**src/rtl/button_events.sv**
```systemverilog
// rtl/button_events.sv - debounced levels and press/release/long/chord events for two push-buttons
//
// Purpose:
//   Conditions the two raw active-low board buttons into clean pressed levels
//   and single-cycle event pulses. Each button passes through a 2-flop
//   synchroniser, a debounce counter and a RELEASED/PRESSED/HELD state machine.
//   Index 0 of every internal array is button A and index 1 is button B.
//
// Parameters:
//   DEBOUNCE_CYCLES - consecutive differing cycles needed to accept a new level (>= 1)
//   LONG_CYCLES     - cycles after the press event before the long event fires (>= 1)
//
// Ports:
//   clk        in  system clock
//   rst        in  synchronous reset, active-high
//   button_a   in  raw button A pin, active-low, asynchronous
//   button_b   in  raw button B pin, active-low, asynchronous
//   a_level    out debounced A state, 1 = pressed
//   b_level    out debounced B state, 1 = pressed
//   a_press    out one-cycle pulse when A level rises
//   b_press    out one-cycle pulse when B level rises
//   a_release  out one-cycle pulse when A level falls
//   b_release  out one-cycle pulse when B level falls
//   a_long     out one-cycle pulse when A has been held LONG_CYCLES, once per press
//   b_long     out one-cycle pulse when B has been held LONG_CYCLES, once per press
//   both_press out one-cycle pulse when A and B become pressed together

module button_events #(
  parameter int unsigned DEBOUNCE_CYCLES = 120_000,
  parameter int unsigned LONG_CYCLES     = 12_000_000
) (
  input  logic clk,
  input  logic rst,
  input  logic button_a,
  input  logic button_b,
  output logic a_level,
  output logic b_level,
  output logic a_press,
  output logic b_press,
  output logic a_release,
  output logic b_release,
  output logic a_long,
  output logic b_long,
  output logic both_press
);

  localparam int unsigned DB_W   = $clog2(DEBOUNCE_CYCLES + 1);
  localparam int unsigned HOLD_W = $clog2(LONG_CYCLES + 1);

  // Counter values one step short of the limit: the edge that would reach
  // the limit is the edge that acts.
  localparam logic [DB_W-1:0]   DB_LAST   = DB_W'(DEBOUNCE_CYCLES - 1);
  localparam logic [HOLD_W-1:0] HOLD_LAST = HOLD_W'(LONG_CYCLES - 1);

  localparam logic [1:0] ST_RELEASED = 2'd0;
  localparam logic [1:0] ST_PRESSED  = 2'd1;
  localparam logic [1:0] ST_HELD     = 2'd2;

  logic [1:0]        meta_q;
  logic [1:0]        sync_q;
  logic [1:0]        level_q,   level_d;
  logic [1:0]        press_q,   press_d;
  logic [1:0]        release_q, release_d;
  logic [1:0]        long_q,    long_d;
  logic              both_q,    both_d;
  logic [DB_W-1:0]   db_cnt_q [2];
  logic [DB_W-1:0]   db_cnt_d [2];
  logic [HOLD_W-1:0] hold_q   [2];
  logic [HOLD_W-1:0] hold_d   [2];
  logic [1:0]        state_q  [2];
  logic [1:0]        state_d  [2];

  always_comb begin
    level_d   = level_q;
    press_d   = '0;
    release_d = '0;
    long_d    = '0;
    for (int i = 0; i < 2; i++) begin
      db_cnt_d[i] = '0;
      hold_d[i]   = hold_q[i];
      state_d[i]  = state_q[i];

      // Any cycle where the synchronised input agrees with the level leaves
      // the counter cleared, so a bounce restarts the count from zero.
      if (sync_q[i] != level_q[i]) begin
        if (db_cnt_q[i] == DB_LAST) begin
          level_d[i] = sync_q[i];
        end else begin
          db_cnt_d[i] = db_cnt_q[i] + 1'b1;
        end
      end

      case (state_q[i])
        ST_RELEASED: begin
          if (level_d[i]) begin
            press_d[i] = 1'b1;
            hold_d[i]  = '0;
            state_d[i] = ST_PRESSED;
          end
        end
        ST_PRESSED: begin
          // A release accepted on the same edge as the long threshold wins.
          if (!level_d[i]) begin
            release_d[i] = 1'b1;
            state_d[i]   = ST_RELEASED;
          end else begin
            hold_d[i] = hold_q[i] + 1'b1;
            if (hold_q[i] == HOLD_LAST) begin
              long_d[i]  = 1'b1;
              state_d[i] = ST_HELD;
            end
          end
        end
        ST_HELD: begin
          // Hold counter stays saturated at LONG_CYCLES here.
          if (!level_d[i]) begin
            release_d[i] = 1'b1;
            state_d[i]   = ST_RELEASED;
          end
        end
        default: begin
          state_d[i] = ST_RELEASED;
        end
      endcase
    end

    both_d = (&level_d) & ~(&level_q);
  end

  always_ff @(posedge clk) begin
    if (rst) begin
      meta_q    <= '0;
      sync_q    <= '0;
      level_q   <= '0;
      press_q   <= '0;
      release_q <= '0;
      long_q    <= '0;
      both_q    <= 1'b0;
      for (int i = 0; i < 2; i++) begin
        db_cnt_q[i] <= '0;
        hold_q[i]   <= '0;
        state_q[i]  <= ST_RELEASED;
      end
    end else begin
      // Pins are active-low; the synchroniser carries 1 = pressed.
      meta_q    <= ~{button_b, button_a};
      sync_q    <= meta_q;
      level_q   <= level_d;
      press_q   <= press_d;
      release_q <= release_d;
      long_q    <= long_d;
      both_q    <= both_d;
      for (int i = 0; i < 2; i++) begin
        db_cnt_q[i] <= db_cnt_d[i];
        hold_q[i]   <= hold_d[i];
        state_q[i]  <= state_d[i];
      end
    end
  end

  assign a_level    = level_q[0];
  assign b_level    = level_q[1];
  assign a_press    = press_q[0];
  assign b_press    = press_q[1];
  assign a_release  = release_q[0];
  assign b_release  = release_q[1];
  assign a_long     = long_q[0];
  assign b_long     = long_q[1];
  assign both_press = both_q;

endmodule

```
**config.mk**
```make
export PLATFORM = ihp-sg13g2
export DESIGN_NAME = button_events
export DESIGN_NICKNAME = d
export VERILOG_FILES = /design/src/rtl/button_events.sv
export SDC_FILE = /design/constraint.sdc
export NUM_CORES = 1
export LEC_CHECK = 0
export ABC_AREA = 1
export BUFFER_PORTS_ARGS = -buffer_cell sg13g2_buf_2
export CAP_MARGIN = 20
export CORE_ASPECT_RATIO = 1.5
export CORE_MARGIN = 20
export CORE_UTILIZATION = 40
export CTS_BUF_LIST = sg13g2_buf_16
export DETAILED_ROUTE_END_ITERATION = 6
export MAX_ROUTING_LAYER = Metal4
export PLACE_DENSITY_LB_ADDON = 0.2
export SETUP_SLACK_MARGIN = 0.1
export SYNTH_ARGS = -nofsm -noshare
export SYNTH_HDL_FRONTEND = slang
export SYNTH_SLANG_ARGS = --single-unit
export TNS_END_PERCENT = 1
```
**constraint.sdc**
```tcl
create_clock -name clk -period 1.8 [get_ports clk]
set_input_delay 0.36 -clock clk [delete_from_list [all_inputs] [get_ports clk]]
set_output_delay 0.36 -clock clk [all_outputs]
set_load 0.1 [all_outputs]
```
# After elaboration in Yosys (flattened, before gate mapping)
# Memory sizes are Yosys's and may differ from the RTL's.
# Index checks and enable logic that the tools add are counted.
# totals
ramBits	86
n_memories	3
latchBits	0
register_bits	13
rom_bits	0
# classes
n_div	0
order_cmp	0
shifts	0
n_reduce_logical	12
n_eq_ne	10
muxes	39
n_addsub	4
bitwise	17
n_mul	0
# memory_table
memory	depth	width	rd	rd_clocked_by_memory_dff	wr	line_no	rtl
hold_q	2	24	2	0	2	68	logic [HOLD_W-1:0] hold_q [2];
db_cnt_q	2	17	2	0	2	66	logic [DB_W-1:0] db_cnt_q [2];
state_q	2	2	2	0	2	70	logic [1:0] state_q [2];
# op_table
operator	n
$mux W24	6
$mux W17	6
$pmux W24 S2	2
$add A24 B1 Y24 const B	2
$eq A24 B24 Y1 const B	2
$add A17 B1 Y17 const B	2
$eq A17 B17 Y1 const B	2
$mux W2	10
$mux W1	13
$pmux W2 S3	2
$reduce_or A2 Y1	6
$not A1 Y1	9
$or A1 B1 Y1	6
$reduce_or A3 Y1	2
$eq A2 B1 Y1 const B	2
$eq A2 B2 Y1 const B	2
$logic_not A2 Y1	2
$reduce_and A2 Y1	2
$ne A1 B1 Y1	2
$not A2 Y2	1
$and A1 B1 Y1	1

# Depth between registers and ports, before layout
# Gate-level depths: netlist (run 1).
# depth
word_depth	6
ltp_mapped	16
mapped_depth_nobuf	16

# Least setup slack after synthesis (run 1)
# Ideal clock, no wire load.
# synth_path
path_kind	register to register
from	memory db_cnt_q[0][0] (netlist name)
to	memory db_cnt_q[0][15] (netlist name)
t_required_ps	1682
path_slack_ps	406
path_stages_with_launch	14
arrival_time_ps	1275
n_path_buf	0
cell_sequence	dfrbpq_1 -> nand2_2 -> nor2b_2 -> nand2_2 -> nor2b_2 -> nand3_1 -> nor2_2 -> nand2_2 -> nor2b_2 -> nand3_1 -> nor3_2 -> and2_1 -> nor2_2 -> nor2_2
# synth_lines
item	line_no
from (decl)	66

==> results_dict.tcl, run 1 <==
set metrics [dict create \
    end_kind "register" \
    core-area_mm2 0.0208 \
    grt_first_pass_wirelength_um 20200 \
    r2r_start "db_cnt_q[0][0]" \
    finalCritPeriodShare 0.864 \
    detail_route.vias_per_cell 5.18 \
    wire_per_inst_um 17.0 \
    synth_top_area_frac 0.564 \
    fillerInstances 1212 \
    drive_gt1_frac 0.0969 \
    cp_max_fo 5 \
    cp-startpoint "db_cnt_q[0][0]" \
    worst_pin_slew_ns 0.220 \
    clkSinkCount 99 \
    synthTopCellsByCount "99 x dfrbpq_1, 93 x nor2_1, 76 x nor3_1" \
    grt_pass1_vias 3645 \
    maxCapViolations 0 \
    top_register "hold_q" \
    status "complete, but fails checks" \
    irDropWorstVdd_v 0.00646 \
    grt_max_degree 17 \
    place_congestion 0.574 \
    synthMuxAreaShare 0 \
    cts_max_level 4 \
    synth-compound-area-share 0.0426 \
    critPathLaunchType "register" \
    clock_skew_ns 0.00617 \
    synth_comb_area_leader "simple AND/OR/NAND/NOR gates" \
    ios 13 \
    drv_fanout 1 \
    min_period_ns 1.56 \
    reg_top3 "hold_q: 48 flops, db_cnt_q: 34 flops, state_q: 4 flops" \
    final_max_slew_viol_count 0 \
    crit_type "reg2reg" \
    gr-usage-metal4 0 \
    hp-start "meta_q[0]" \
    syn_inst 555 \
    setup_viol 0 \
    setup_tns_ns 0 \
    max_slew_margin 0.912 \
    dp_hpwl_um 9390 \
    yosysSeqAreaShare 0.564 \
    vias 3689 \
    drtPass1Iterations 4 \
    synth-seq-cells 99 \
    ys_warn_count 1 \
    die_x_um 160 \
    violations "max-fanout violations" \
    crit_chain "nand2_2, nor2b_2, nand2_2, nor2b_2, nand3_1, nor2_2, nand2_2, nor2b_2, nand3_1, nor3_2, and2_1, nor2_2, nor2_2" \
    critPathArrivalTime_ns 1.65 \
    crit_slowest_cell "dfrbpq_1" \
    syn_to_final_growth_pct 20.7 \
    hold_viol_final 0 \
    netlist_area_mm2 0.00860 \
    clk_latency_ns 0.22 \
    initial_utilization 0.414 \
    totalWireLength_um 12100 \
    yosys-top-cells-area "dfrbpq_1 56%, nor3_1 8.0%, nor2_1 7.8%, nand2_1 5.3%, inv_1 4.7%" \
    tritoncts "built" \
    power.leakage_nw 691 \
    final_area_mm2 0.0104 \
    cts_buffer_depth 2 \
    clk_transition_reported_paths_ns 0.03 \
    synthXorXnorAreaFrac 0.00506 \
    globalRoutemetal2Util 0.135 \
    synthMostInstantiatedCell "dfrbpq_1" \
    clock.fmax_ghz 0.643 \
    fin_nets 705 \
    synth_top_area_cell "dfrbpq_1" \
    busiest_layer "Metal2" \
    use_metal3 0.0673 \
    drc 0 \
    rsz0062_at_grt "yes" \
    cts.repair.resized 0 \
    drtIter0Drc 144 \
    power_density_mw_per_mm2 490 \
    syn_area_per_cell_um2 15.5 \
    num_tap_cells 0 \
    antenna_left 0 \
    grt_overflow 0 \
    cts_made_buffers 17 \
    num_rows 46 \
    post-route-util 0.499 \
    grt_usage 0.0674 \
    largest_reg_flops 48 \
    die_area_mm2 0.0351 \
    cpPeakStageDelay_ns 0.21 \
    dpl-instance-area_mm2 0.00946 \
    p_total_w 0.00508 \
    chipHeight_um 220 \
    portBuffers 12 \
    diodes 0 \
    yosys_most_used_dff "dfrbpq_1" \
    synth.distinct_cells 29 \
    hold_path.class "reg2reg" \
    cts-root-buf "buf_16" \
    synthSimpleGateAreaFrac 0.329 \
    antenna_found_initial 0 \
    cp.required_ns 1.90 \
]
-- worst max-delay path, delay by kind of cell, from the launching register on --
kind / cells / cell delay (ns)
AND/OR/NAND/NOR: 13 / 1.24
flip-flops: 1 / 0.21
-- cell families after synthesis --
family / count (synthesis)
AOI/OAI and AO/OA: 37
xor gates and xnor gates: 3
buffers and inverters: 85
DFF: 99
other: 1
and+or+nand+nor: 330
-- area by class of cell --
class,count,area [um2],share of cell area
Multi-Input combinational cell,370,3240,0.312
Tie cell,99,719,0.0692
Sequential cell,99,4850,0.467
Clock inverter,13,70.8,0.00682
Clock buffer,17,771,0.0743
Inverter,77,426,0.0411
Timing Repair Buffer,37,299,0.0288
-- what timing repair did --
action | 4_1_cts | 5_1_grt
hold endpoints to repair | 0 | 0
hold buffers | 0 | 0
setup buffers | 0 | 9
setup endpoints to repair | 0 | 27
-- cells in the final DEF (no fill, tap or decap) --
cell / netlist / final
dfrbpq_1: 99 / 99
tiehi: 1 / 99
nor2_1: 93 / 93
inv_1: 75 / 88
nor3_1: 76 / 76
nand2_1: 63 / 63
nand3_1: 29 / 29
buf_1: 5 / 23
a21oi_1: 20 / 20
buf_16: 0 / 17
nand2_2: 15 / 15
nor2b_1: 15 / 15
buf_2: 1 / 13
o21ai_1: 11 / 11
nor2_2: 9 / 9
nor2b_2: 8 / 8
nand4_1: 5 / 5
a221oi_1: 4 / 4
nor4_1: 4 / 4
nand2b_1: 4 / 4
and2_1: 3 / 3
nor3_2: 3 / 3
and3_1: 3 / 3
xor2_1: 2 / 2
inv_4: 1 / 1
a21o_1: 1 / 1
a21oi_2: 1 / 1
inv_2: 1 / 1
xnor2_1: 1 / 1
buf_4: 2 / 1
-- through the flow --
step	instances	hold WS [ns]	setup slack (ns)
finish	712	0.257	0.244
global route	712	0.252	0.0673
CTS	703	0.240	0.116
detailed placement	673	0.253	0.128
global placement	673	0.251	0.166
floorplan	653	0.246	0.406
-- final timing paths --
path / end / slack [ns] / cells after the start
worst max-delay path: db_cnt_q[0][15] / 0.24 / 13
worst min-delay path: sync_q[0] / 0.26 / 1
worst max register to register: db_cnt_q[0][15] / 0.24 / 13
worst min register to register: sync_q[0] / 0.26 / 1
-- metal layers --
layer	part of all wire	routed length, um
Metal2	0.59	7130
Metal3	0.38	4630
Metal4	0.028	336
Metal5	0	0
-- where the power goes --
part           internal [W]  switching [W]   total, W
Sequential          0.00299     0.00000175    0.00299
Clock               0.00138       0.000654    0.00204
Combinational     0.0000105      0.0000453  0.0000559
Power figures use the tool's default switching activity.
==> run 2, diff against run 1 <==
--- a/config.mk
+++ b/config.mk
@@ -13,6 +13,7 @@
 export CORE_UTILIZATION = 40
 export CTS_BUF_LIST = sg13g2_buf_16
 export DETAILED_ROUTE_END_ITERATION = 6
+export GPL_ROUTABILITY_DRIVEN = 0
 export MAX_ROUTING_LAYER = Metal4
 export PLACE_DENSITY_LB_ADDON = 0.2
 export SETUP_SLACK_MARGIN = 0.1
==> constraint.sdc (replaced) <==
create_clock -name clk -period 1.8 [get_ports clk]
set_input_delay 0.27 -clock clk [delete_from_list [all_inputs] [get_ports clk]]
set_output_delay 0.27 -clock clk [all_outputs]
set_load 0.1 [all_outputs]
==> results_dict.tcl, run 2 (synthesized netlist as in run 1, its figures left out) <==
set metrics [dict create \
    crit_slowest_cell "dfrbpq_1" \
    layout_commonest_cell "tiehi" \
    antenna_found_initial 0 \
    die_area_mm2 0.0351 \
    min_path_cells 2 \
    critPathLaunchType "register" \
    cp.required_ns 1.89 \
    chipHeight_um 220 \
    irDropWorstVdd_v 0.0118 \
    wire_per_inst_um 17.1 \
    path_buf_inv 1 \
    drtIter0Drc 136 \
    diodes 0 \
    max_slew_margin 0.910 \
    violations "max-fanout violations" \
    num_rows 46 \
    hold_viol_final 0 \
    die_x_um 160 \
    fin_nets 710 \
    vias 3681 \
    end_kind "register" \
    clk_transition_reported_paths_ns 0.03 \
    drive_gt1_frac 0.0976 \
    rsz0062_at_grt "yes" \
    final_cell_mix "99 x tiehi, 98 x dfrbpq_1, 93 x nor2_1, 87 x inv_1, 76 x nor3_1" \
    antenna_left 0 \
    drtPass1Iterations 4 \
    cp_max_fo 6 \
    grt_overflow 0 \
    place_ws_ns 0.130 \
    core-area_mm2 0.0208 \
    cpPeakStageDelay_ns 0.20 \
    drc 0 \
    num_tap_cells 0 \
    cp.depth 14 \
    grt_pass1_vias 3699 \
    cts_buffer_depth 2 \
    portBuffers 12 \
    cts_hold_buf 0 \
    syn_to_final_growth_pct 21.1 \
    reg_top3 "hold_q: 48 flops, db_cnt_q: 34 flops, state_q: 4 flops" \
    finalCritPeriodShare 0.873 \
    worst_pin_slew_ns 0.227 \
    setup_tns_ns 0 \
    critPathArrivalTime_ns 1.66 \
    hold_path.class "in2reg" \
    post-route-util 0.501 \
    cts_made_buffers 17 \
    reg2reg_depth 14 \
    detail_route.vias_per_cell 5.13 \
    cts_max_level 4 \
    ios 13 \
    grt_max_degree 17 \
    grt_usage 0.0685 \
    clock.fmax_ghz 0.636 \
    power_density_mw_per_mm2 489 \
    largest_reg_flops 48 \
    clock_skew_ns 0.00488 \
    final_max_slew_viol_count 0 \
    cts-root-buf "buf_16" \
    dp_hpwl_um 9420 \
    tritoncts "built" \
    crit_type "reg2reg" \
    timing.hold.ws_ns 0.168 \
    cp_top_family "simple AND/OR/NAND/NOR gates" \
    final_area_mm2 0.0104 \
    status "complete, but fails checks" \
    initial_utilization 0.414 \
    crit_chain "nand2_2, nor2b_2, nand2_2, nor2b_2, nand2_1, nor2_1, nand2_1, nand2_2, nand2_2, buf_1, nor3_1, nand3_1, xor2_1, nor2_1" \
    totalWireLength_um 12300 \
    cpMostUsedCell "nand2_2" \
    dpl-instance-area_mm2 0.00945 \
    min_period_ns 1.57 \
    setup_slack_ns 0.229 \
    drv_fanout 1 \
    setup_viol 0 \
    grt_first_pass_wirelength_um 20500 \
    clkSinkCount 99 \
    maxCapViolations 0 \
    clk_latency_ns 0.22 \
    power.leakage_nw 686 \
    top_register "hold_q" \
]
[run 2: cell count changes in the layout (fill, tap and decap cells not counted)]
cell      previous run  this run
and2_1               3         2
and2_2               0         1
buf_1               23        30
buf_2               13        12
buf_4                1         0
dfrbpq_1            99        98
dfrbpq_2             0         1
inv_1               88        87
inv_2                1         2
[run 2: final timing paths]
kind                                      start             to  slack (ns)
worst max-delay path            db_cnt_q[0][17]  hold_q[0][47]        0.23
worst min-delay path                   button_b      meta_q[1]        0.17
worst max register to register  db_cnt_q[0][17]  hold_q[0][47]        0.23
worst min register to register        meta_q[0]      sync_q[0]        0.26
[run 2: per-layer routing]
metal   GRT usage  up-vias  wire (um)
Metal1          -     2080          -
Metal2      0.136     1543       7340
Metal3     0.0694       58       4650
Metal4          0        0        280
Metal5          -        -          0
[run 2: area by class of cell]
cell class	count	area, um2
fill	1223	10400
sequential	99	4850
multi-input combinational	370	3240
clock buffer	17	771
tie	99	719
inverter	77	428
timing repair buffer	42	327
clock inverter	13	70.8
[run 2: power breakdown]
part | switching, W | internal, W | total (W)
Combinational | 0.0000455 | 0.00000992 | 0.0000554
Clock | 0.000658 | 0.00138 | 0.00204
Sequential | 0.00000181 | 0.00299 | 0.00299
[run 2: per-stage QoR]
stage          instances  power [W]
2_1_floorplan        653    0.00305
3_3_place_gp         671    0.00306
3_5_place_dp         671    0.00306
4_1_cts              701    0.00513
5_1_grt              717    0.00521
6_report             717    0.00509
[run 2: repair_timing]
item | CTS | global route
setup buffers | 0 | 16
endpoints found under the setup margin | 0 | 25
gates resized for setup | 0 | 3
==> run 3, diff against run 2 <==
--- a/config.mk
+++ b/config.mk
@@ -9,7 +9,7 @@
 export BUFFER_PORTS_ARGS = -buffer_cell sg13g2_buf_2
 export CAP_MARGIN = 20
 export CORE_ASPECT_RATIO = 1.5
-export CORE_MARGIN = 20
+export CORE_MARGIN = 17
 export CORE_UTILIZATION = 40
 export CTS_BUF_LIST = sg13g2_buf_16
 export DETAILED_ROUTE_END_ITERATION = 6
==> results_dict.tcl, run 3 (synthesized netlist as in run 1, its figures left out) <==
set metrics [dict create \
    clkSinkCount 99 \
    totalWireLength_um 12300 \
    clock.fmax_ghz 0.642 \
    diodes 0 \
    detail_route.vias_per_cell 5.09 \
    rsz0062_at_grt "yes" \
    vias 3687 \
    num_tap_cells 0 \
    fillerInstances 1258 \
    max_slew_margin 0.910 \
    cts-root-buf "buf_16" \
    cts_buffer_depth 2 \
    setup_viol 0 \
    tritoncts "built" \
    ios 13 \
    chipHeight_um 214 \
    largest_reg_flops 48 \
    dpl-instance-area_mm2 0.00943 \
    grt_max_degree 17 \
    status "complete, but fails checks" \
    power.leakage_nw 701 \
    final_max_slew_viol_count 0 \
    fin_nets 717 \
    top_register "hold_q" \
    critPathLaunchType "register" \
    cpPeakStageDelay_ns 0.22 \
    grt_first_pass_wirelength_um 20800 \
    hold_path.class "in2reg" \
    power_density_mw_per_mm2 486 \
    end_kind "register" \
    crit_chain "nand2_1, nor2_1, nand3_1, nor3_1, nand3_1, nor3_1, inv_1, a21oi_1, nand3_1, a21oi_1" \
    hold_viol_final 0 \
    grt_usage 0.0759 \
    final_area_mm2 0.0105 \
    finalCritPeriodShare 0.865 \
    antenna_found_initial 0 \
    clock_skew_ns 0.00483 \
    maxCapViolations 0 \
    seq_area_mm2 0.00485 \
    syn_to_final_growth_pct 21.8 \
    grt_pass1_vias 3757 \
    cpMostUsedCell "nand3_1" \
    reg_top3 "hold_q: 48 flops, db_cnt_q: 34 flops, state_q: 4 flops" \
    drv_fanout 1 \
    cp.required_ns 1.89 \
    core-area_mm2 0.0211 \
    p_total_w 0.00509 \
    drive_gt1_frac 0.102 \
    min_period_ns 1.56 \
    cp_max_fo 4 \
    dp_hpwl_um 9450 \
    clk_latency_ns 0.22 \
    portBuffers 12 \
    die_area_mm2 0.0328 \
    grt_overflow 0 \
    drtPass1Iterations 4 \
    num_rows 47 \
    worst_pin_slew_ns 0.225 \
    die_x_um 154 \
    cts_hold_buf 0 \
    critPathArrivalTime_ns 1.65 \
    crit_type "reg2reg" \
    clk_transition_reported_paths_ns 0.03 \
    final_cell_mix "99 x tiehi, 98 x dfrbpq_1, 92 x nor2_1, 87 x inv_1, 75 x nor3_1" \
    antenna_left 0 \
    cts_max_level 4 \
    crit_slowest_cell "nand3_1" \
    irDropWorstVdd_v 0.0212 \
    drtIter0Drc 173 \
    cts_made_buffers 17 \
    initial_utilization 0.407 \
    setup_tns_ns 0 \
    drc 0 \
    multi_input_area_mm2 0.00326 \
    layout_commonest_cell "tiehi" \
    violations "max-fanout violations" \
    wire_per_inst_um 17.0 \
]
-- run 3: critical path: cells and delay by family (launching register included) --
kind	cells	cell delay [ns]
simple gates	7	1.00
flops	1	0.20
compound gates	2	0.15
buf+inv	1	0.09
-- run 3: where the power goes --
group	switching (W)	internal (W)	total (W)
Clock	0.000666	0.00138	0.00205
Combinational	0.0000453	0.0000101	0.0000555
Sequential	0.00000195	0.00299	0.00299
Total	0.000713	0.00438	0.00509
-- run 3: repair_timing --
item,CTS,global route
setup buffers,0,25
resized for setup,1,6
setup endpoints to repair,6,38
hold endpoints to repair,0,0
pin swaps,0,10
-- run 3: stage by stage --
step	setup slack [ns]	cells	hold slack, ns	util
2_1_floorplan	0.406	653	0.246	-
3_3_place_gp	0.0778	669	0.250	0.446
3_5_place_dp	0.0739	669	0.251	0.446
4_1_cts	0.117	699	0.149	0.486
5_1_grt	0.0567	724	0.149	0.495
6_report	0.243	724	0.167	0.495
-- run 3: final timing paths --
kind                            cells past startpoint     startpoint            end  slack (ns)
worst max-delay path                               10  hold_q[0][24]  hold_q[0][43]        0.24
worst min register to register                      1      meta_q[0]      sync_q[0]        0.26
worst min-delay path                                2       button_b      meta_q[1]        0.17
worst max register to register                     10  hold_q[0][24]  hold_q[0][43]        0.24
-- run 3: per-layer routing --
layer / vias up / wire length [um] / share of wire / track usage
Metal5: - / 0 / 0 / -
Metal2: 1534 / 7480 / 0.61 / 0.156
Metal4: 0 / 315 / 0.026 / 0
Metal3: 49 / 4470 / 0.36 / 0.0728
Metal1: 2104 / - / - / -
-- run 3: layout make-up --
cell class                      count  share of cell area
Sequential cell                    99               0.463
Clock buffer                       17              0.0736
Inverter                           77              0.0409
Clock inverter                     13             0.00675
Tie cell                           99              0.0686
Multi-Input combinational cell    370               0.311
Timing Repair Buffer               49              0.0364
